The PDK used here is IHP SG13G2 with a modified .lib file: the timing, capacitance and power values were changed, while the .lef, .gds and wire RC files are unchanged. All results below are for the modified .lib, and differ from what the original PDK gives.

--- config.mk ---
export PLATFORM = ihp-sg13g2
export DESIGN_NAME = ps2_host_tx
export DESIGN_NICKNAME = d
export VERILOG_FILES = /design/src/rtl/ps2_host_tx.sv
export SDC_FILE = /design/constraint.sdc
export NUM_CORES = 1
export LEC_CHECK = 0
export ABC_CLOCK_PERIOD_IN_PS = 1790
export BUFFER_PORTS_ARGS = -buffer_cell sg13g2_buf_1
export CORE_UTILIZATION = 38
export DETAILED_ROUTE_END_ITERATION = 12
export GPL_ROUTABILITY_DRIVEN = 0
export LIB_FILES = /design/modified/sg13g2_stdcell_typ_1p20V_25C.lib
export PLACE_DENSITY = 0.59
export SLEW_MARGIN = 15
export SYNTH_ARGS = -nofsm -noshare
export SYNTH_HDL_FRONTEND = slang
export SYNTH_SLANG_ARGS = --single-unit
export TNS_END_PERCENT = 20
--- constraint.sdc ---
create_clock -name clk -period 1.79 [get_ports clk]
set_clock_uncertainty 0.2 [all_clocks]
set_input_delay 0.358 -clock clk [delete_from_list [all_inputs] [get_ports clk]]
set_output_delay 0.358 -clock clk [all_outputs]
set_load 0.05 [all_outputs]
--- src/rtl/ps2_host_tx.sv ---
// ---------------------------------------------------------------------------
// ps2_host_tx : host-to-device PS/2 command transmitter
//
// Sends one command byte to a PS/2 device as an 11-bit frame:
// start(0), data[0..7] LSB first, odd parity, stop(1).
// The host requests to send by inhibiting the clock, then asserting the
// start bit and releasing the clock. After that, the device generates the
// bit clock and the host changes data after each falling edge.
// The host then samples the device ACK on the 11th falling edge.
//
// Ports:
//   clk          system clock
//   reset        asynchronous, active-low reset
//   send_valid   request to send send_data
//   send_data    command byte
//   send_ready   high when a request can be accepted (IDLE, not in done cycle)
//   ps2_clk_in   raw PS/2 clock line (asynchronous)
//   ps2_data_in  raw PS/2 data line (asynchronous)
//   ps2_clk_oe   1 = pull PS/2 clock low, 0 = release
//   ps2_data_oe  1 = pull PS/2 data low, 0 = release
//   busy         high in any state other than IDLE
//   done         one-cycle pulse at the end of every transfer
//   ack_ok       device ACK seen (valid from done until next accept)
//   err_timeout  transfer aborted by timeout (valid from done until next accept)
//
// Optional feature macro: PS2_TX_RETRY_EN
//   When defined, a NACK or timeout restarts the transfer once from INHIBIT
//   with the latched byte; only the final attempt is reported.
// ---------------------------------------------------------------------------
module ps2_host_tx #(
    parameter int INHIBIT_CYCLES = 5000,
    parameter int TIMEOUT_CYCLES = 1000000
) (
    input  logic       clk,
    input  logic       reset,
    input  logic       send_valid,
    input  logic [7:0] send_data,
    output logic       send_ready,
    input  logic       ps2_clk_in,
    input  logic       ps2_data_in,
    output logic       ps2_clk_oe,
    output logic       ps2_data_oe,
    output logic       busy,
    output logic       done,
    output logic       ack_ok,
    output logic       err_timeout
);

    localparam int CNT_MAX = (INHIBIT_CYCLES > TIMEOUT_CYCLES) ? INHIBIT_CYCLES : TIMEOUT_CYCLES;
    localparam int CNT_W   = $clog2(CNT_MAX + 1);
    localparam logic [CNT_W-1:0] INH_LAST = CNT_W'(INHIBIT_CYCLES - 1);
    localparam logic [CNT_W-1:0] TMO_LAST = CNT_W'(TIMEOUT_CYCLES - 1);

    typedef enum logic [2:0] {
        S_IDLE,
        S_INHIBIT,
        S_START,
        S_SHIFT,
        S_WAIT_ACK,
        S_WAIT_IDLE
    } state_t;

    state_t           state_q, state_d;
    logic [CNT_W-1:0] cnt_q, cnt_d;
    logic [3:0]       bit_cnt_q, bit_cnt_d;
    logic [9:0]       shift_q, shift_d;
    logic             data_drv_q, data_drv_d;
    logic             done_q, done_d;
    logic             ack_q, ack_d;
    logic             tmo_q, tmo_d;

`ifdef PS2_TX_RETRY_EN
    logic             retry_q, retry_d;
    logic [7:0]       byte_q, byte_d;
`endif

    // Line synchronizers; preset high so reset looks like idle lines.
    logic clk_s1_q, clk_s2_q, clk_s3_q;
    logic data_s1_q, data_s2_q;
    logic fall;

    always_ff @(posedge clk or negedge reset) begin
        if (!reset) begin
            clk_s1_q  <= 1'b1;
            clk_s2_q  <= 1'b1;
            clk_s3_q  <= 1'b1;
            data_s1_q <= 1'b1;
            data_s2_q <= 1'b1;
        end else begin
            clk_s1_q  <= ps2_clk_in;
            clk_s2_q  <= clk_s1_q;
            clk_s3_q  <= clk_s2_q;
            data_s1_q <= ps2_data_in;
            data_s2_q <= data_s1_q;
        end
    end

    assign fall = clk_s3_q & ~clk_s2_q;

    // Line drivers decode directly from state so an asynchronous reset
    // releases both lines immediately.
    assign ps2_clk_oe  = (state_q == S_INHIBIT) || (state_q == S_START);
    assign ps2_data_oe = (state_q == S_START) || ((state_q == S_SHIFT) && data_drv_q);
    assign busy        = (state_q != S_IDLE);
    // done is registered, so the pulse lands in the first IDLE cycle; keep
    // ready low there so a new accept never coincides with done.
    assign send_ready  = (state_q == S_IDLE) && !done_q;
    assign done        = done_q;
    assign ack_ok      = ack_q;
    assign err_timeout = tmo_q;

    always_comb begin
        state_d    = state_q;
        cnt_d      = cnt_q;
        bit_cnt_d  = bit_cnt_q;
        shift_d    = shift_q;
        data_drv_d = data_drv_q;
        done_d     = 1'b0;
        ack_d      = ack_q;
        tmo_d      = tmo_q;
`ifdef PS2_TX_RETRY_EN
        retry_d    = retry_q;
        byte_d     = byte_q;
`endif

        case (state_q)
            S_IDLE: begin
                if (send_valid && send_ready) begin
                    state_d   = S_INHIBIT;
                    cnt_d     = '0;
                    shift_d   = {1'b1, ~^send_data, send_data};
                    bit_cnt_d = 4'd0;
                    ack_d     = 1'b0;
                    tmo_d     = 1'b0;
`ifdef PS2_TX_RETRY_EN
                    retry_d   = 1'b0;
                    byte_d    = send_data;
`endif
                end
            end

            S_INHIBIT: begin
                if (cnt_q == INH_LAST) begin
                    state_d = S_START;
                    cnt_d   = '0;
                end else begin
                    cnt_d = cnt_q + CNT_W'(1);
                end
            end

            default: begin
                // START..WAIT_IDLE share the timeout counter; a falling
                // edge restarts it and takes priority over expiry.
                cnt_d = fall ? '0 : cnt_q + CNT_W'(1);

                if (!fall && (cnt_q == TMO_LAST)) begin
`ifdef PS2_TX_RETRY_EN
                    if (!retry_q) begin
                        state_d   = S_INHIBIT;
                        cnt_d     = '0;
                        shift_d   = {1'b1, ~^byte_q, byte_q};
                        bit_cnt_d = 4'd0;
                        ack_d     = 1'b0;
                        tmo_d     = 1'b0;
                        retry_d   = 1'b1;
                    end else
`endif
                    begin
                        state_d = S_IDLE;
                        tmo_d   = 1'b1;
                        ack_d   = 1'b0;
                        done_d  = 1'b1;
                    end
                end else begin
                    case (state_q)
                        S_START: begin
                            state_d    = S_SHIFT;
                            data_drv_d = 1'b1;
                        end

                        S_SHIFT: begin
                            if (fall) begin
                                data_drv_d = ~shift_q[0];
                                shift_d    = {1'b1, shift_q[9:1]};
                                bit_cnt_d  = bit_cnt_q + 4'd1;
                                // 10th edge presents the stop bit.
                                if (bit_cnt_q == 4'd9) begin
                                    state_d = S_WAIT_ACK;
                                end
                            end
                        end

                        S_WAIT_ACK: begin
                            if (fall) begin
                                ack_d   = ~data_s2_q;
                                state_d = S_WAIT_IDLE;
                            end
                        end

                        S_WAIT_IDLE: begin
                            if (clk_s2_q && data_s2_q) begin
`ifdef PS2_TX_RETRY_EN
                                if (!ack_q && !retry_q) begin
                                    state_d   = S_INHIBIT;
                                    cnt_d     = '0;
                                    shift_d   = {1'b1, ~^byte_q, byte_q};
                                    bit_cnt_d = 4'd0;
                                    ack_d     = 1'b0;
                                    tmo_d     = 1'b0;
                                    retry_d   = 1'b1;
                                end else
`endif
                                begin
                                    state_d = S_IDLE;
                                    done_d  = 1'b1;
                                end
                            end
                        end

                        default: begin
                            state_d = S_IDLE;
                        end
                    endcase
                end
            end
        endcase
    end

    always_ff @(posedge clk or negedge reset) begin
        if (!reset) begin
            state_q    <= S_IDLE;
            cnt_q      <= '0;
            bit_cnt_q  <= 4'd0;
            shift_q    <= '0;
            data_drv_q <= 1'b0;
            done_q     <= 1'b0;
            ack_q      <= 1'b0;
            tmo_q      <= 1'b0;
        end else begin
            state_q    <= state_d;
            cnt_q      <= cnt_d;
            bit_cnt_q  <= bit_cnt_d;
            shift_q    <= shift_d;
            data_drv_q <= data_drv_d;
            done_q     <= done_d;
            ack_q      <= ack_d;
            tmo_q      <= tmo_d;
        end
    end

`ifdef PS2_TX_RETRY_EN
    always_ff @(posedge clk or negedge reset) begin
        if (!reset) begin
            retry_q <= 1'b0;
            byte_q  <= 8'h00;
        end else begin
            retry_q <= retry_d;
            byte_q  <= byte_d;
        end
    end
`endif

endmodule

--- ihp-sg13g2_excerpts/config.mk ---
# From ihp-sg13g2/config.mk (excerpt)
# A value set with ?= is a default, which the design's own settings replace.
export DONT_USE_CELLS += \
sg13g2_lgcp_1 \
sg13g2_sighold \
sg13g2_slgcp_1 \
sg13g2_dfrbp_2
export IO_PLACER_V ?= Metal2
export IO_PLACER_H ?= Metal3
export MIN_ROUTING_LAYER    ?= Metal2
export MAX_ROUTING_LAYER    ?= Metal5
--- ihp-sg13g2_excerpts/tech.lef ---
# From ihp-sg13g2/lef/sg13g2_tech.lef (excerpt)
LAYER Metal2
  TYPE ROUTING ;
  DIRECTION VERTICAL ;
  PITCH 0.48 ;
  WIDTH 0.20 ;
END Metal2
LAYER Metal3
  TYPE ROUTING ;
  DIRECTION HORIZONTAL ;
  PITCH 0.42 ;
  WIDTH 0.20 ;
END Metal3
LAYER Metal4
  TYPE ROUTING ;
  DIRECTION VERTICAL ;
  PITCH 0.48 ;
  WIDTH 0.20 ;
END Metal4
LAYER Metal5
  TYPE ROUTING ;
  DIRECTION HORIZONTAL ;
  PITCH 0.42 ;
  WIDTH 0.20 ;
END Metal5
# From ihp-sg13g2/lef/sg13g2_stdcell.lef (excerpt)
SITE CoreSite
  CLASS CORE ;
  SIZE 0.48 BY 3.78 ;
END CoreSite
--- ihp-sg13g2_excerpts/setRC.tcl ---
# From ihp-sg13g2/setRC.tcl (excerpt)
# kohm/um and pF/um, for estimates until the routed wires are extracted.
set_layer_rc -layer Metal2 -resistance 2.53519E-03 -capacitance 1.69121E-04
set_layer_rc -layer Metal3 -resistance 1.54329E-03 -capacitance 1.82832E-04
set_layer_rc -layer Metal4 -resistance 6.31424E-04 -capacitance 1.66454E-04
set_layer_rc -layer Metal5 -resistance 6.84051E-04 -capacitance 8.57431E-05
set_wire_rc -signal -resistance 2.07259E-03 -capacitance 1.73072E-04
set_wire_rc -clock -resistance 2.48603E-03 -capacitance 1.44812E-04
--- ihp-sg13g2_excerpts/modified/cells.lib ---
/* modified .lib (not the original values) */
/* An excerpt, not the whole library; the values are the modified ones that the flow read. It holds,
   for a selection of cell families, the type with the most instances after synthesis of run 1. Some
   cells of the worst setup path after layout of run 1 are included. Some of that path's arcs have
   their delay table, with only the index points near the path's slews and loads. The other tables
   are samples, cut to their first index points. Other cells, attributes and tables are omitted. */
/* /design/modified/sg13g2_stdcell_typ_1p20V_25C.lib (modified) */
library (sg13g2_stdcell_typ_1p20V_25C) {
  delay_model : table_lookup;
  capacitive_load_unit (1,pf);
  leakage_power_unit : "1pW";
  time_unit : "1ns";
  voltage_unit : "1V";
  nom_voltage : 1.2;
  power_lut_template (POWER_7x7ds1) {
    variable_1 : input_transition_time;
    variable_2 : total_output_net_capacitance;
  }
  lu_table_template (TIMING_DELAY_7x7ds1) {
    variable_1 : input_net_transition;
    variable_2 : total_output_net_capacitance;
  }
  power_lut_template (passive_POWER_7x1ds1) {
    variable_1 : input_transition_time;
  }
  cell (sg13g2_a21oi_1) {
    area : 9.072;
    cell_leakage_power : 69.831;
    pin (Y) {
      direction : "output";
      function : "!((A1*A2)+B1)";
      max_capacitance : 0.3;
      timing () {
        related_pin : "A1";
        timing_sense : negative_unate;
        timing_type : combinational;
        cell_rise (TIMING_DELAY_7x7ds1) {
          index_1 ("0.0186, 0.0966");
          index_2 ("0.001, 0.0234");
          values ( \
            "0.0530085, 0.201934", \
            "0.082092, 0.238613" \
          );
        }
      }
    }
    pin (A1) {
      direction : "input";
      capacitance : 0.00382768;
    }
    pin (A2) {
      direction : "input";
      capacitance : 0.00387285;
    }
    pin (B1) {
      direction : "input";
      capacitance : 0.00365543;
    }
  }
  cell (sg13g2_and2_1) {
    area : 9.072;
    cell_leakage_power : 74.3094;
    pin (X) {
      direction : "output";
      function : "(A*B)";
      max_capacitance : 0.3;
      timing () {
        related_pin : "A";
        timing_sense : positive_unate;
        timing_type : combinational;
        cell_rise (TIMING_DELAY_7x7ds1) {
          index_1 ("0.0186, 0.0966");
          index_2 ("0.001, 0.0234");
          values ( \
            "0.0636456, 0.129679", \
            "0.0945477, 0.161515" \
          );
        }
      }
    }
    pin (A) {
      direction : "input";
      capacitance : 0.00358501;
    }
    pin (B) {
      direction : "input";
      capacitance : 0.00357593;
    }
  }
  cell (sg13g2_buf_1) {
    area : 7.2576;
    cell_leakage_power : 56.2617;
    pin (X) {
      direction : "output";
      function : "A";
      max_capacitance : 0.3;
      timing () {
        related_pin : "A";
        timing_sense : positive_unate;
        timing_type : combinational;
        cell_rise (TIMING_DELAY_7x7ds1) {
          index_1 ("0.0186, 0.0966");
          index_2 ("0.039, 0.0648, 0.108");
          values ( \
            "0.122346, 0.177731, 0.270246", \
            "0.148514, 0.203811, 0.296468" \
          );
        }
        cell_fall (TIMING_DELAY_7x7ds1) {
          index_1 ("0.0186, 0.0966, 0.174");
          index_2 ("0.0234, 0.039, 0.0648");
          values ( \
            "0.0830761, 0.109936, 0.154129", \
            "0.109445, 0.136355, 0.180584", \
            "0.125867, 0.152862, 0.197209" \
          );
        }
      }
    }
    pin (A) {
      direction : "input";
      capacitance : 0.00224076;
    }
  }
  cell (sg13g2_dfrbpq_1) {
    area : 48.9888;
    cell_leakage_power : 219.522;
    pin (Q) {
      direction : "output";
      function : "IQ";
      max_capacitance : 0.3;
      timing () {
        related_pin : "CLK";
        timing_sense : non_unate;
        timing_type : rising_edge;
        cell_fall (TIMING_DELAY_7x7ds1) {
          index_1 ("0.0186, 0.0966, 0.174");
          index_2 ("0.0234, 0.039");
          values ( \
            "0.146383, 0.170612", \
            "0.172797, 0.197122", \
            "0.190475, 0.214773" \
          );
        }
      }
    }
    pin (CLK) {
      direction : "input";
      capacitance : 0.00318513;
      internal_power () {
        rise_power (passive_POWER_7x1ds1) {
          index_1 ("0.0186, 0.0966, 0.174");
          values ( \
            "0.0141399, 0.0136454, 0.0136792" \
          );
        }
      }
    }
    pin (D) {
      direction : "input";
      capacitance : 0.00163256;
    }
    pin (RESET_B) {
      direction : "input";
      capacitance : 0.00584966;
    }
    ff (IQ,IQN) {
      clear : "RESET_B'";
      clocked_on : "CLK";
      next_state : "D";
    }
  }
  cell (sg13g2_inv_1) {
    area : 5.4432;
    cell_leakage_power : 43.4722;
    pin (Y) {
      direction : "output";
      function : "!(A)";
      max_capacitance : 0.3;
    }
    pin (A) {
      direction : "input";
      capacitance : 0.00346961;
    }
  }
  cell (sg13g2_inv_4) {
    area : 10.8864;
    pin (Y) {
      direction : "output";
      function : "!(A)";
      max_capacitance : 1.2;
      timing () {
        related_pin : "A";
        timing_sense : negative_unate;
        timing_type : combinational;
        cell_fall (TIMING_DELAY_7x7ds1) {
          index_1 ("0.174, 0.3294");
          index_2 ("0.001, 0.0936");
          values ( \
            "0.0339438, 0.128883", \
            "0.0423766, 0.172087" \
          );
        }
      }
    }
    pin (A) {
      direction : "input";
      capacitance : 0.0135775;
    }
  }
  cell (sg13g2_mux2_1) {
    area : 18.144;
    cell_leakage_power : 152.73;
    pin (X) {
      direction : "output";
      function : "(!S*A0)+(S*A1)";
      max_capacitance : 0.3;
      timing () {
        related_pin : "A0";
        timing_sense : positive_unate;
        timing_type : combinational;
        cell_rise (TIMING_DELAY_7x7ds1) {
          index_1 ("0.0186, 0.0966");
          index_2 ("0.001, 0.0234");
          values ( \
            "0.0629876, 0.119291", \
            "0.0913016, 0.14787" \
          );
        }
      }
      internal_power () {
        related_pin : "S";
        rise_power (POWER_7x7ds1) {
          index_1 ("0.0186, 0.0966");
          index_2 ("0.001, 0.0234");
          values ( \
            "0.011346, 0.0118217", \
            "0.0112318, 0.0116834" \
          );
        }
      }
    }
    pin (A0) {
      direction : "input";
      capacitance : 0.00283616;
    }
    pin (A1) {
      direction : "input";
      capacitance : 0.0029423;
    }
    pin (S) {
      direction : "input";
      capacitance : 0.00515132;
    }
  }
  cell (sg13g2_nand3_1) {
    area : 9.072;
    cell_leakage_power : 63.6449;
    pin (Y) {
      direction : "output";
      function : "!(A*B*C)";
      max_capacitance : 0.3;
      timing () {
        related_pin : "A";
        timing_sense : negative_unate;
        timing_type : combinational;
        cell_rise (TIMING_DELAY_7x7ds1) {
          index_1 ("0.0186, 0.0966");
          index_2 ("0.001, 0.0234, 0.039");
          values ( \
            "0.0268995, 0.0938566, 0.139257", \
            "0.0517589, 0.138986, 0.185847" \
          );
        }
      }
    }
    pin (A) {
      direction : "input";
      capacitance : 0.00406048;
    }
    pin (B) {
      direction : "input";
      capacitance : 0.00424338;
    }
    pin (C) {
      direction : "input";
      capacitance : 0.00420063;
    }
  }
  cell (sg13g2_nor2_1) {
    area : 7.2576;
    cell_leakage_power : 38.974;
    pin (Y) {
      direction : "output";
      function : "!(A+B)";
      max_capacitance : 0.3;
      timing () {
        related_pin : "B";
        timing_sense : negative_unate;
        timing_type : combinational;
        cell_rise (TIMING_DELAY_7x7ds1) {
          index_1 ("0.0186, 0.0966");
          index_2 ("0.001, 0.0234");
          values ( \
            "0.0276461, 0.13095", \
            "0.0454883, 0.158487" \
          );
        }
      }
      internal_power () {
        related_pin : "B";
        rise_power (POWER_7x7ds1) {
          index_1 ("0.0186, 0.0966");
          index_2 ("0.001, 0.0234, 0.039");
          values ( \
            "0.0023832, 0.00282896, 0.00283163", \
            "0.0022942, 0.00255872, 0.00259661" \
          );
        }
      }
    }
    pin (A) {
      direction : "input";
      capacitance : 0.00301027;
    }
    pin (B) {
      direction : "input";
      capacitance : 0.00288987;
    }
  }
  cell (sg13g2_nor3_2) {
    area : 16.3296;
    pin (Y) {
      direction : "output";
      function : "!(A+B+C)";
      max_capacitance : 0.6;
      timing () {
        related_pin : "A";
        timing_sense : negative_unate;
        timing_type : combinational;
        cell_rise (TIMING_DELAY_7x7ds1) {
          index_1 ("0.0186, 0.0966");
          index_2 ("0.001, 0.0468, 0.078");
          values ( \
            "0.0544599, 0.21412, 0.321227", \
            "0.0740145, 0.235459, 0.342954" \
          );
        }
      }
    }
    pin (A) {
      direction : "input";
      capacitance : 0.00570209;
    }
    pin (B) {
      direction : "input";
      capacitance : 0.00569428;
    }
    pin (C) {
      direction : "input";
      capacitance : 0.00551613;
    }
  }
  cell (sg13g2_o21ai_1) {
    area : 9.072;
    cell_leakage_power : 89.9144;
    pin (Y) {
      direction : "output";
      function : "!((A1+A2)*B1)";
      max_capacitance : 0.3;
      timing () {
        related_pin : "A1";
        timing_sense : negative_unate;
        timing_type : combinational;
        cell_rise (TIMING_DELAY_7x7ds1) {
          index_1 ("0.0186, 0.0966, 0.174");
          index_2 ("0.001, 0.0234, 0.039");
          values ( \
            "0.05481, 0.183374, 0.271407", \
            "0.0781856, 0.209946, 0.298211", \
            "0.0933849, 0.232687, 0.321275" \
          );
        }
      }
    }
    pin (A1) {
      direction : "input";
      capacitance : 0.00330412;
    }
    pin (A2) {
      direction : "input";
      capacitance : 0.00327379;
    }
    pin (B1) {
      direction : "input";
      capacitance : 0.00314544;
    }
  }
  cell (sg13g2_or3_1) {
    area : 12.7008;
    cell_leakage_power : 73.1538;
    pin (X) {
      direction : "output";
      function : "(A+B+C)";
      max_capacitance : 0.3;
      timing () {
        related_pin : "A";
        timing_sense : positive_unate;
        timing_type : combinational;
        cell_rise (TIMING_DELAY_7x7ds1) {
          index_1 ("0.0186, 0.0966");
          index_2 ("0.001, 0.0234");
          values ( \
            "0.0632653, 0.129553", \
            "0.103333, 0.170007" \
          );
        }
      }
    }
    pin (A) {
      direction : "input";
      capacitance : 0.00321685;
    }
    pin (B) {
      direction : "input";
      capacitance : 0.00313426;
    }
    pin (C) {
      direction : "input";
      capacitance : 0.00297982;
    }
  }
  cell (sg13g2_xor2_1) {
    area : 14.5152;
    cell_leakage_power : 79.4713;
    pin (X) {
      direction : "output";
      function : "(A^B)";
      max_capacitance : 0.3;
      timing () {
        related_pin : "A";
        timing_sense : non_unate;
        timing_type : combinational;
        cell_rise (TIMING_DELAY_7x7ds1) {
          index_1 ("0.0186, 0.0966, 0.174");
          index_2 ("0.001, 0.0234, 0.039");
          values ( \
            "0.046981, 0.152534, 0.224826", \
            "0.0698717, 0.179014, 0.251542", \
            "0.08388, 0.201304, 0.274439" \
          );
        }
      }
    }
    pin (A) {
      direction : "input";
      capacitance : 0.00683687;
    }
    pin (B) {
      direction : "input";
      capacitance : 0.00611138;
    }
  }
}
Results with the modified .lib:
# [Yosys cells after proc, flatten, opt, wreduce, memory -nomap -nowiden]
# Index checks and enable logic that the tools add are counted.
[word_totals] regBits=46 out_inout_bits=7
[op_classes] addsub=2 eq_ne=16 n_mux=36 bitwise_logic=7 reduce_logical=24
[ops] cell="20-bit two-way mux" count=3
[ops] cell="10-bit two-way mux" count=4
[ops] cell="20-bit case mux with 2 select lines" count=1
[ops] cell="3-bit two-way mux" count=7
[ops] cell="20-bit by 1-bit adder with 20-bit output (second input constant)" count=1
[ops] cell="20-bit by 13-bit equality test with 1-bit output (second input constant)" count=1
[ops] cell="20-bit equality test (second input constant)" count=1
[ops] cell="10-bit case mux with 2 select lines" count=1
[ops] cell="4-bit two-way mux" count=4
[ops] cell="3-bit case mux with 4 select lines" count=1
[ops] cell="1-bit two-way mux" count=10
[ops] cell="5-bit != test (second input constant)" count=2
[ops] cell="3-bit nonzero test" count=3
[ops] cell="4-bit case mux with 2 select lines" count=1
[ops] cell="4-bit AND reduction" count=2
[ops] cell="2-bit nonzero test" count=4
[ops] cell="8-bit XNOR reduction" count=1
[ops] cell="3-bit by 2-bit equality test with 1-bit output (second input constant)" count=2
[ops] cell="3-bit equality test (second input constant)" count=2
[ops] cell="1-bit inverter" count=6
[ops] cell="1-bit case mux with 2 select lines" count=3
[ops] cell="3-bit case mux with 2 select lines" count=1
[ops] cell="6-bit AND reduction" count=1
[ops] cell="1-bit logical AND" count=5
[ops] cell="14 further kinds" count=18

# [Logic depth before layout (Yosys ltp)]
# Gate-level depths: netlist of run 1.
[depth] ltp_word=6 depth_mapped=8

# [Least setup slack after synthesis of run 1]
# Ideal clock, no wire load.
[synth_timing] path_kind="register -> output" from="reg state_q[2]" to="out send_ready" arrival_ns=0.921 t_required_ns=1.232 setup_slack_ns=0.311 path_stages_with_launch=6 path_buffers=2 path_cell_list="dfrbpq_1 > buf_8 > nor3_2 > inv_4 > buf_1 > nor2_1"
[synth_via] elab_chain_cells=2
[synth_lines] element="start, declared" line="63" source="state_t state_q, state_d;"
[synth_lines] element="start signal, assigned" line="240" source="state_q <= state_d;"
[synth_lines] element="3-bit logical NOT" line="107" source="assign send_ready = (state_q == S_IDLE) && !done_q;"
[synth_lines] element="1-bit logical AND" line="107"
[synth_lines] element="end, declared" line="38" source="output logic send_ready,"
# Every way passes these cells.

# [Worst setup path in the final report of run 1]
# Ends and elaborated chain as after synthesis.

# [The excerpt's cells in the synthesized netlist of run 1]
[synth_cell_usage] cell_type="dfrbpq_1" count=46 area_um2=2253.5
[synth_cell_usage] cell_type="nor2_1" count=35 area_um2=254.0
[synth_cell_usage] cell_type="mux2_1" count=17 area_um2=308.4
[synth_cell_usage] cell_type="o21ai_1" count=17 area_um2=154.2
[synth_cell_usage] cell_type="xor2_1" count=15 area_um2=217.7
[synth_cell_usage] cell_type="nand3_1" count=14 area_um2=127.0
[synth_cell_usage] cell_type="a21oi_1" count=11 area_um2=99.8
[synth_cell_usage] cell_type="inv_1" count=7 area_um2=38.1
[synth_cell_usage] cell_type="and2_1" count=5 area_um2=45.4
[synth_cell_usage] cell_type="buf_1" count=4 area_um2=29.0
[synth_cell_usage] cell_type="or3_1" count=2 area_um2=25.4
[synth_cell_usage] cell_type="nor3_2" count=1 area_um2=16.3
[synth_cell_usage] cell_type="inv_4" count=1 area_um2=10.9
[synth_cell_usage] cell_type="types not in the excerpt (19)" count=69 area_um2=816.4
[synth_cell_usage] cell_type="all cells" count=244 area_um2=4396.2

# [Slew, load and delay along the final worst setup path of run 1]
# Extracted parasitics: loads include the wires, and delays are computed at the effective capacitance, not at the whole load.
[layout_path_start] path_kind="register -> output" launch_clk_at_ns=0.1685
[layout_arcs] cell_type="dfrbpq_1" pins="CLK to Q" edge_in_out="rise to fall" wire_delay_in_ns=0.0000 input_slew_ns=0.0337 load_pF=0.0332 cell_delay_ns=0.1666
[layout_arcs] cell_type="nor3_2" pins="A to Y" edge_in_out="fall to rise" wire_delay_in_ns=0.0004 input_slew_ns=0.0750 load_pF=0.0421 cell_delay_ns=0.2128
[layout_arcs] cell_type="inv_4" pins="A to Y" edge_in_out="rise to fall" wire_delay_in_ns=0.0003 input_slew_ns=0.2260 load_pF=0.0420 cell_delay_ns=0.0837
[layout_arcs] cell_type="buf_1" pins="A to X" edge_in_out="fall to fall" wire_delay_in_ns=0.0003 input_slew_ns=0.0637 load_pF=0.0283 cell_delay_ns=0.1064
[layout_arcs] cell_type="nor2_1" pins="B to Y" edge_in_out="fall to rise" wire_delay_in_ns=0.0006 input_slew_ns=0.0721 load_pF=0.0037 cell_delay_ns=0.0532
[layout_arcs] cell_type="buf_1" pins="A to X" edge_in_out="rise to rise" wire_delay_in_ns=0.0000 input_slew_ns=0.0451 load_pF=0.0525 cell_delay_ns=0.1597
[layout_path_end] arrival_ns=0.9529 t_required_ns=1.2320 setup_slack_ns=0.2791

Results with the modified .lib:
==> flow_summary.toml, run 1 <==
[die]
coreArea_um2 = 11300
die_width_um = 143
num_rows = 28
ios = 20
taps = 0
floorplan.initialDensity_pct = 38.8
die_y_um = 143
die_area_um2 = 20300

[detailed_routing]
drt_first_iter_violations = 74
drt_first_pass_iters = 4
drt-total-wl_um = 6710
vias_per_cell = 6.14
vias = 1775
wl_per_cell_um = 23.2
wl_metal3_um = 3240
drcViolationCount = 0
postRouteAntennaNets = 0
wl_metal2_um = 3410
wl_metal4_um = 55

[logic_synthesis]
ys.flop_type = "dfrbpq_1"
synth-xor-area-share_pct = 8.91
synth_largest_area_cell = "dfrbpq_1"
synth_mux_area_share_pct = 7.02
yosysWarnings = 1
ys_seq_elements = 46
synth_cell_types = 32
synth_compound_area_share_pct = 7.18
yosysSeqAreaShare_pct = 51.3
synth.area.top_cells = "dfrbpq_1 51%, mux2_1 7.0%, nor2_1 5.8%"
syn_area_um2 = 4400
yosys.area_share.simple_pct = 22.5
syn_inst = 244
yosysMostFrequentCell = "dfrbpq_1"
synth_common_cells = "46 x dfrbpq_1, 35 x nor2_1, 17 x mux2_1, 17 x o21ai_1, 15 x xor2_1"
synth_area_per_cell_um2 = 18.0
synth_comb_area_leader = "simple AND/OR/NAND/NOR gates"
synth_top_area_share_pct = 51.3
synth_nets = 257

[sta]
min_period_ns = 1.51
fin_tns_setup_ns = 0
worst_slew_pin_slew_ns = 0.254
drv_fanout = 0
period_share_pct = 84.4
hold_violations = 0
slew_headroom_pct = 89.9
max_freq_ghz = 0.662
rsz0062_at_grt = "no"
setup_viol = 0
drv_slew = 0

[global_route]
antenna_found_initial = 0
grt_max_degree = 9
grt_pass1_wl_um = 11400
gr-total-overflow = 0
grt_pass1_vias = 1861
gr-usage-all-layers_pct = 4.99

[flow_run]
cap_violations = 0

[run_status]
outcome = "finished clean"

[final_layout]
area_growth_pct = 8.58
final_nets = 302
final_layout_size_suffix_gt1_share_pct = 6.92
antennaDiodeCount = 0
finish.utilization_pct = 42.1

[critical_path]
cp_data_arrival_time_ns = 0.95
reg2reg_slack_ns = 0.34
rr_endpoint = "shift_q[4]"
path_max_fanout = 7
reg2reg_depth = 7
path_cells = "nor3_2, inv_4, buf_1, nor2_1, buf_1"
endpoint_kind = "output pin"
critPathKind = "flop to output pin"
crit_slowest_cell = "nor3_2"
r2r_start = "state_q[1]"
slowest_delay_ns = 0.21
path_common_cell = "buf_1"
crit_path_start_kind = "flop"
cp_data_required_time_ns = 1.23

[hold_path]
holdPathEnd = "err_timeout"
min_from = "err_timeout"
hp-class = "flop to flop"
min_path_cells = 2

[clocking]
cts_buffers = 9
ctsRootBufferMaster = "buf_4"
cts_resized = 0
insertion_delay_ns = 0.17
cts.path.max_buffers = 2
cts_tree = "built"
clk_pin_slew_ns = 0.04
cts_sinks = 46
htreeDepth = 3

[pwr]
cellLeakagePower_nw = 324
vdd_drop_max_uv = 5060
finalPower_mw = 3.88
powerDensity_nw_per_um2 = 813

[place]
portBuffers = 19
dp_hpwl_um = 5020
kinds of logic (layout without fill, tap and decap cells):
group | count (synthesis) | count (layout)
simple gates | 106 | 106
flops | 46 | 46
compound gates | 33 | 33
xor+xnor | 27 | 27
mux | 17 | 17
buf+inv | 15 | 60
cells in the final DEF (no fill, tap or decap), types with 4 or more instances in the layout:
master and count:
dfrbpq_1 46, buf_1 37, nor2_1 35, o21ai_1 17, mux2_1 17, xor2_1 15
nand3_1 14, nand2_1 13, xnor2_1 12, a21oi_1 11, inv_1 9, buf_4 9
nand4_1 7, and2_1 5, nor2b_1 5, nand2b_1 4, nand3b_1 4
routing by layer:
metal | GRT usage (%) | up-vias | share of wire [%]
Metal1 | - | 968 | -
Metal3 | 8.75 | 18 | 48
Metal5 | 0 | - | 0.015
Metal4 | 0 | 2 | 0.82
Metal2 | 11.5 | 787 | 51
worst max-delay path by stage:
stage	from	to	slack (ns)	depth (start not counted)
after floorplan	state_q[2]	send_ready	0.31	5
after global placement	send_valid	shift_q[7]	0.30	7
after detailed placement	send_valid	shift_q[7]	0.26	7
after CTS	state_q[2]	send_ready	0.26	5
after global routing	state_q[2]	send_ready	0.15	5
final	state_q[2]	send_ready	0.28	5
flip-flops by register name, indices dropped and copies added (netlist names):
register	cells
bit_cnt_q	4
data_s2_q	1
cnt_q	20
state_q	3
done	1
data_s1_q	1
ack_ok	1
err_timeout	1
clk_s2_q	1
clk_s3_q	1
clk_s1_q	1
data_drv_q	1
shift_q	10
through the flow:
| stage | setup WS, ns | area (µm²) | hold WS [ns] | instances |
|---|---|---|---|---|
| 3_3_place_gp | 0.299 | 4580 | -0.0719 | 275 |
| 4_1_cts | 0.259 | 4770 | 0.0185 | 289 |
| 6_report | 0.279 | 4770 | 0.0132 | 289 |
| 5_1_grt | 0.147 | 4770 | 0.0322 | 289 |
| 3_5_place_dp | 0.259 | 4580 | -0.0717 | 275 |
| 2_1_floorplan | 0.311 | 4400 | -0.0721 | 244 |
critical path: cells and delay by family (launching register included):
kind                   cells  cell delay (ns)
buffers and inverters      3             0.35
DFF                        1             0.17
and+or+nand+nor            2             0.26
repair_timing:
action                    CTS  global route
hold endpoints to repair    3             0
setup buffers               0             0
hold buffers                3             0
where the power goes:
group | switching (mW) | internal (mW) | total, mW
logic | 0.610 | 0.466 | 1.08
registers | 0.138 | 2.19 | 2.33
clock network | 0.247 | 0.225 | 0.472
total | 0.995 | 2.89 | 3.88
cell type report:
cell class	instances	area, µm²
fill	712	6560
sequential	46	2250
multi-input combinational	183	2000
timing repair buffer	41	327
clock buffer	9	131
inverter	8	49.0
clock inverter	2	10.9
(Power assumes the default switching activity.)
==> inputs of run 2 (changes only) <==
--- a/config.mk
+++ b/config.mk
@@ -5,13 +5,13 @@
 export SDC_FILE = /design/constraint.sdc
 export NUM_CORES = 1
 export LEC_CHECK = 0
-export ABC_CLOCK_PERIOD_IN_PS = 1790
+export ABC_CLOCK_PERIOD_IN_PS = 1300
 export BUFFER_PORTS_ARGS = -buffer_cell sg13g2_buf_1
 export CORE_UTILIZATION = 38
 export DETAILED_ROUTE_END_ITERATION = 12
 export GPL_ROUTABILITY_DRIVEN = 0
 export LIB_FILES = /design/modified/sg13g2_stdcell_typ_1p20V_25C.lib
-export PLACE_DENSITY = 0.59
+export PLACE_DENSITY = 0.61
 export SLEW_MARGIN = 15
 export SYNTH_ARGS = -nofsm -noshare
 export SYNTH_HDL_FRONTEND = slang
==> constraint.sdc (replaced) <==
create_clock -name clk -period 1.3 [get_ports clk]
set_clock_uncertainty 0.2 [all_clocks]
set_input_delay 0.26 -clock clk [delete_from_list [all_inputs] [get_ports clk]]
set_output_delay 0.26 -clock clk [all_outputs]
set_load 0.05 [all_outputs]
Results with the modified .lib:
==> flow_summary.toml, run 2 (synthesized netlist as in run 1, its figures left out) <==
[detailed_routing]
drt-total-wl_um = 7240
wl_metal3_um = 3420
wl_metal2_um = 3740
wl_metal4_um = 76
wl_per_cell_um = 23.0
drt_first_iter_violations = 127
vias_per_cell = 5.89
vias = 1856
drcViolationCount = 0
drt_first_pass_iters = 4
highest_layer = "Metal5"
postRouteAntennaNets = 0

[global_route]
antenna_found_initial = 0
gr-usage-all-layers_pct = 5.31
grt_pass1_vias = 1961
grt_pass1_wl_um = 11800
grt_max_degree = 9
gr-total-overflow = 0

[clocking]
ctsRootBufferMaster = "buf_4"
insertion_delay_ns = 0.18
clk_pin_slew_ns = 0.04
cts.path.max_buffers = 2
cts_buffers = 9
cts_tree = "built"
cts_sinks = 46
htreeDepth = 3

[sta]
max_freq_ghz = 0.820
finalWorstSetupSlack_ns = 0.0807
hold_violations = 0
min_period_ns = 1.22
rsz0062_at_grt = "yes"
period_share_pct = 93.8
setup_viol = 0
worst_slew_pin_slew_ns = 0.178
hold_ws_ns = 0.0179
drv_fanout = 0
drv_slew = 0
slew_headroom_pct = 92.9

[place]
portBuffers = 19
dp_hpwl_um = 5470
placed_cell_area_um2 = 4820
dp_slack_ns = -0.0183

[critical_path]
slowest_delay_ns = 0.18
path_common_cell = "buf_1"
cp_data_arrival_time_ns = 0.76
crit_slowest_cell = "dfrbpq_1"
cp_data_required_time_ns = 0.84
reg2reg_slack_ns = 0.09
path_max_fanout = 6
path_cells = "buf_1, xnor2_1, nor2_1, buf_1"
critPathKind = "flop to output pin"
crit_path_start_kind = "flop"
endpoint_kind = "output pin"

[final_layout]
largest_reg_flops = 20
antennaDiodeCount = 0
finalInstanceArea_um2 = 5060
final_cell_mix = "50 x buf_1, 45 x dfrbpq_1, 34 x nor2_1, 17 x o21ai_1, 17 x mux2_1"
regMostFlops = "cnt_q"
final_layout_size_suffix_gt1_share_pct = 10.5
final_nets = 328
largest_registers = "cnt_q x20, shift_q x10, bit_cnt_q x4"
multiInputGateArea_um2 = 2010
ff_latch_area_um2 = 2260
area_growth_pct = 15.1
layout_commonest_cell = "buf_1"
nFillCells = 687

[pwr]
combPwrFrac_pct = 31.4
powerDensity_nw_per_um2 = 1110
p_switching_mw = 1.44
power_frac_clock_pct = 11.6
cellLeakagePower_nw = 313
power_frac_seq_pct = 57.0
finalPower_mw = 5.61
internal-power_mw = 4.17
swShare_pct = 25.7
vdd_drop_max_uv = 13100

[die]
ios = 20
floorplan.initialDensity_pct = 38.8
num_rows = 28
die_width_um = 143
coreArea_um2 = 11300
taps = 0
die_y_um = 143
die_area_um2 = 20300

[run_status]
outcome = "finished clean"

[flow_run]
cap_violations = 0

[hold_path]
hp-class = "flop to flop"
run 2: changes by cell type in the layout (fill, tap and decap cells not counted), sizes merged:
| cell | previous run | this run |
|---|---|---|
| buf | 47 | 71 |
| dlygate4sd3 | 3 | 5 |
run 2: timing repair:
action	in CTS	in global routing
hold endpoints to repair	5	0
gates resized for setup	0	5
setup endpoints to repair	0	7
hold buffers	5	0
setup buffers	0	1
run 2: cell type report:
cell class              instances  share of cell area, %
flip-flops and latches         46                   44.6
repair buffers                 67                   12.0
multi-input cells             183                   39.7
clock inverters                 2                  0.215
clock buffers                   9                   2.58
inverters                       8                  0.968
run 2: path summary, 6_finish.rpt:
kind,cells past startpoint,startpoint,endpoint
hold / removal,2,err_timeout,err_timeout
max in group asynchronous,3,reset,cnt_q[16]
setup reg to reg,7,cnt_q[5],state_q[0]
min in group asynchronous,1,reset,state_q[1]
setup / recovery,4,state_q[0],ps2_clk_oe
hold reg to reg,2,err_timeout,err_timeout
run 2: per-stage QoR:
stage | instances | setup TNS [ns] | utilization, %
6_report | 315 | 0 | 44.7
5_1_grt | 315 | -0.0234 | 44.7
4_1_cts | 314 | 0 | 44.5
2_1_floorplan | 244 | -0.100 | -
3_5_place_dp | 298 | -0.0391 | 42.6
3_3_place_gp | 298 | 0 | 42.6
run 2: power groups by stage:
stage          registers, mW  logic (mW)  clock network (mW)
5_1_grt                 3.22        1.92               0.738
3_5_place_dp            3.22        1.73                   0
6_report                3.19        1.76               0.653
2_1_floorplan           3.18        1.27                   0
4_1_cts                 3.19        1.75               0.675
3_3_place_gp            3.21        1.70                   0
run 2: per-layer routing:
layer,up-vias,GRT usage [%]
Metal2,817,13.0
Metal1,1016,-
Metal4,2,0
Metal3,21,8.74
Metal5,-,0
run 2: critical path: cells and delay by family (launching register included):
kind	cells	cell delay, ns
buffers and inverters	2	0.29
DFF	1	0.18
and+or+nand+nor	1	0.05
xor gates and xnor gates	1	0.07
==> inputs of run 3 (changes only) <==
--- a/config.mk
+++ b/config.mk
@@ -5,13 +5,13 @@
 export SDC_FILE = /design/constraint.sdc
 export NUM_CORES = 1
 export LEC_CHECK = 0
-export ABC_CLOCK_PERIOD_IN_PS = 1300
+export ABC_CLOCK_PERIOD_IN_PS = 1200
 export BUFFER_PORTS_ARGS = -buffer_cell sg13g2_buf_1
 export CORE_UTILIZATION = 38
 export DETAILED_ROUTE_END_ITERATION = 12
 export GPL_ROUTABILITY_DRIVEN = 0
 export LIB_FILES = /design/modified/sg13g2_stdcell_typ_1p20V_25C.lib
-export PLACE_DENSITY = 0.61
+export PLACE_DENSITY = 0.59
 export SLEW_MARGIN = 15
 export SYNTH_ARGS = -nofsm -noshare
 export SYNTH_HDL_FRONTEND = slang
==> constraint.sdc (replaced) <==
create_clock -name clk -period 1.2 [get_ports clk]
set_clock_uncertainty 0.2 [all_clocks]
set_input_delay 0.24 -clock clk [delete_from_list [all_inputs] [get_ports clk]]
set_output_delay 0.24 -clock clk [all_outputs]
set_load 0.05 [all_outputs]
Results with the modified .lib:
==> flow_summary.toml, run 3 (synthesized netlist as in run 1, its figures left out) <==
[run_status]
outcome = "finished with violations"
violations = "setup timing"

[clocking]
ctsRootBufferMaster = "buf_4"
insertion_delay_ns = 0.17
cts_sinks = 46
cts.path.max_buffers = 2
cts_buffers = 9
htreeDepth = 3
cts_tree = "built"
clk_pin_slew_ns = 0.03

[pwr]
powerDensity_nw_per_um2 = 1140
combPwrFrac_pct = 34.0
vdd_drop_max_uv = 11800
finalPower_mw = 6.25
p_switching_mw = 1.59
power_frac_seq_pct = 55.1
swShare_pct = 25.4
cellLeakagePower_nw = 295
power_frac_clock_pct = 10.8
internal-power_mw = 4.66

[detailed_routing]
drt_first_iter_violations = 70
vias = 2070
wl_per_cell_um = 20.7
drt_first_pass_iters = 4
drt-total-wl_um = 7470
vias_per_cell = 5.73
drcViolationCount = 0
postRouteAntennaNets = 0

[final_layout]
multiInputGateArea_um2 = 2030
largest_registers = "cnt_q x20, shift_q x10, bit_cnt_q x4"
final_nets = 374
regMostFlops = "cnt_q"
final_layout_size_suffix_gt1_share_pct = 14.7
largest_reg_flops = 20
ff_latch_area_um2 = 2270
area_growth_pct = 24.3
final_cell_mix = "88 x buf_1, 39 x dfrbpq_1, 34 x nor2_1, 17 x o21ai_1, 17 x mux2_1"
antennaDiodeCount = 0
layout_commonest_cell = "buf_1"
nFillCells = 671

[global_route]
grt_pass1_vias = 2218
antenna_found_initial = 0
grt_max_degree = 9
grt_pass1_wl_um = 12200
gr-usage-all-layers_pct = 5.38
gr-total-overflow = 0

[die]
taps = 0
die_area_um2 = 20300
coreArea_um2 = 11300
num_rows = 28
die_y_um = 143
floorplan.initialDensity_pct = 38.8
ios = 20
die_width_um = 143

[sta]
setup_viol = 3
period_share_pct = 104
drv_fanout = 0
drv_slew = 0
hold_ws_ns = 0.0136
min_period_ns = 1.25
max_freq_ghz = 0.802
rsz0062_at_grt = "yes"
worst_slew_pin_slew_ns = 0.214
hold_violations = 0
finalWorstSetupSlack_ns = -0.0468
slew_headroom_pct = 91.5

[critical_path]
cp_data_required_time_ns = 1.08
reg2reg_slack_ns = -0.05
reg2reg_depth = 6
endpoint_kind = "flop"
cp_data_arrival_time_ns = 1.13
rr_endpoint = "state_q[0]"
critPathKind = "flop to flop"
crit_path_start_kind = "flop"
path_max_fanout = 2
r2r_start = "clk_s2_q"

[flow_run]
cap_violations = 0

[hold_path]
holdPathEnd = "clk_s3_q"
min_from = "clk_s2_q"
min_path_cells = 1
hp-class = "flop to flop"

[place]
dp_hpwl_um = 5720
portBuffers = 19
[run 3: changes by cell type in the layout (fill, tap and decap cells not counted), sizes merged]
cell | before | now
buf | 71 | 118
dlygate4sd3 | 5 | 4
[run 3: worst max path at each step]
stage / cells after the start / to / from
floorplan: 6 / state_q[0] / cnt_q[11]
global placement: 9 / bit_cnt_q[2] / send_valid
detailed placement: 9 / cnt_q[18] / send_valid
CTS: 7 / state_q[0] / cnt_q[12]
global route: 7 / state_q[0] / cnt_q[12]
finish: 6 / state_q[0] / clk_s2_q
[run 3: final cells by class]
type	instances	area share, %
Sequential cell	46	41.5
Clock inverter	2	0.199
Timing Repair Buffer	113	17.9
Clock buffer	9	2.39
Inverter	8	0.897
Multi-Input combinational cell	183	37.1
[run 3: worst max-delay path, stage by stage (launching register included)]
cell and delay, ns:
dfrbpq_1 0.13, nor2b_2 0.10, nand4_1 0.17, a22oi_1 0.17
nand3b_1 0.14, a21o_1 0.16, o21ai_1 0.08
[run 3: layer usage]
metal	part of all wire (%)	global-route usage (%)	routed length, µm
Metal5	0	0	0
Metal2	50	12.8	3740
Metal4	2.7	0.115	198
Metal3	47	9.02	3530
[run 3: per-stage QoR]
step	instance area, µm²	instances	utilization [%]	TNS (ns)	setup slack (ns)
after detailed placement	5080	329	44.8	-0.273	-0.0400
after global placement	5080	329	44.8	-0.171	-0.0427
after CTS	5290	345	46.7	-0.00568	-0.00568
after global routing	5460	361	48.2	-0.660	-0.112
final	5460	361	48.2	-0.0638	-0.0468
after floorplan	4400	244	-	-0.435	-0.0841
[run 3: power groups by stage]
stage                     sequential [mW]  combinational [mW]  clock (mW)
after floorplan                      3.45                1.37           0
after global placement               3.45                2.03           0
after detailed placement             3.46                2.04           0
after CTS                            3.43                2.08       0.703
after global routing                 3.47                2.33       0.758
final                                3.45                2.13       0.678
[run 3: what timing repair did]
item / in CTS / in global routing
gates cloned: 0 / 0
resized for setup: 1 / 16
endpoints found under the setup margin: 5 / 25
pin swaps: 2 / 9
setup buffers: 1 / 16
endpoints found under the hold margin: 4 / 0
hold buffers: 4 / 0
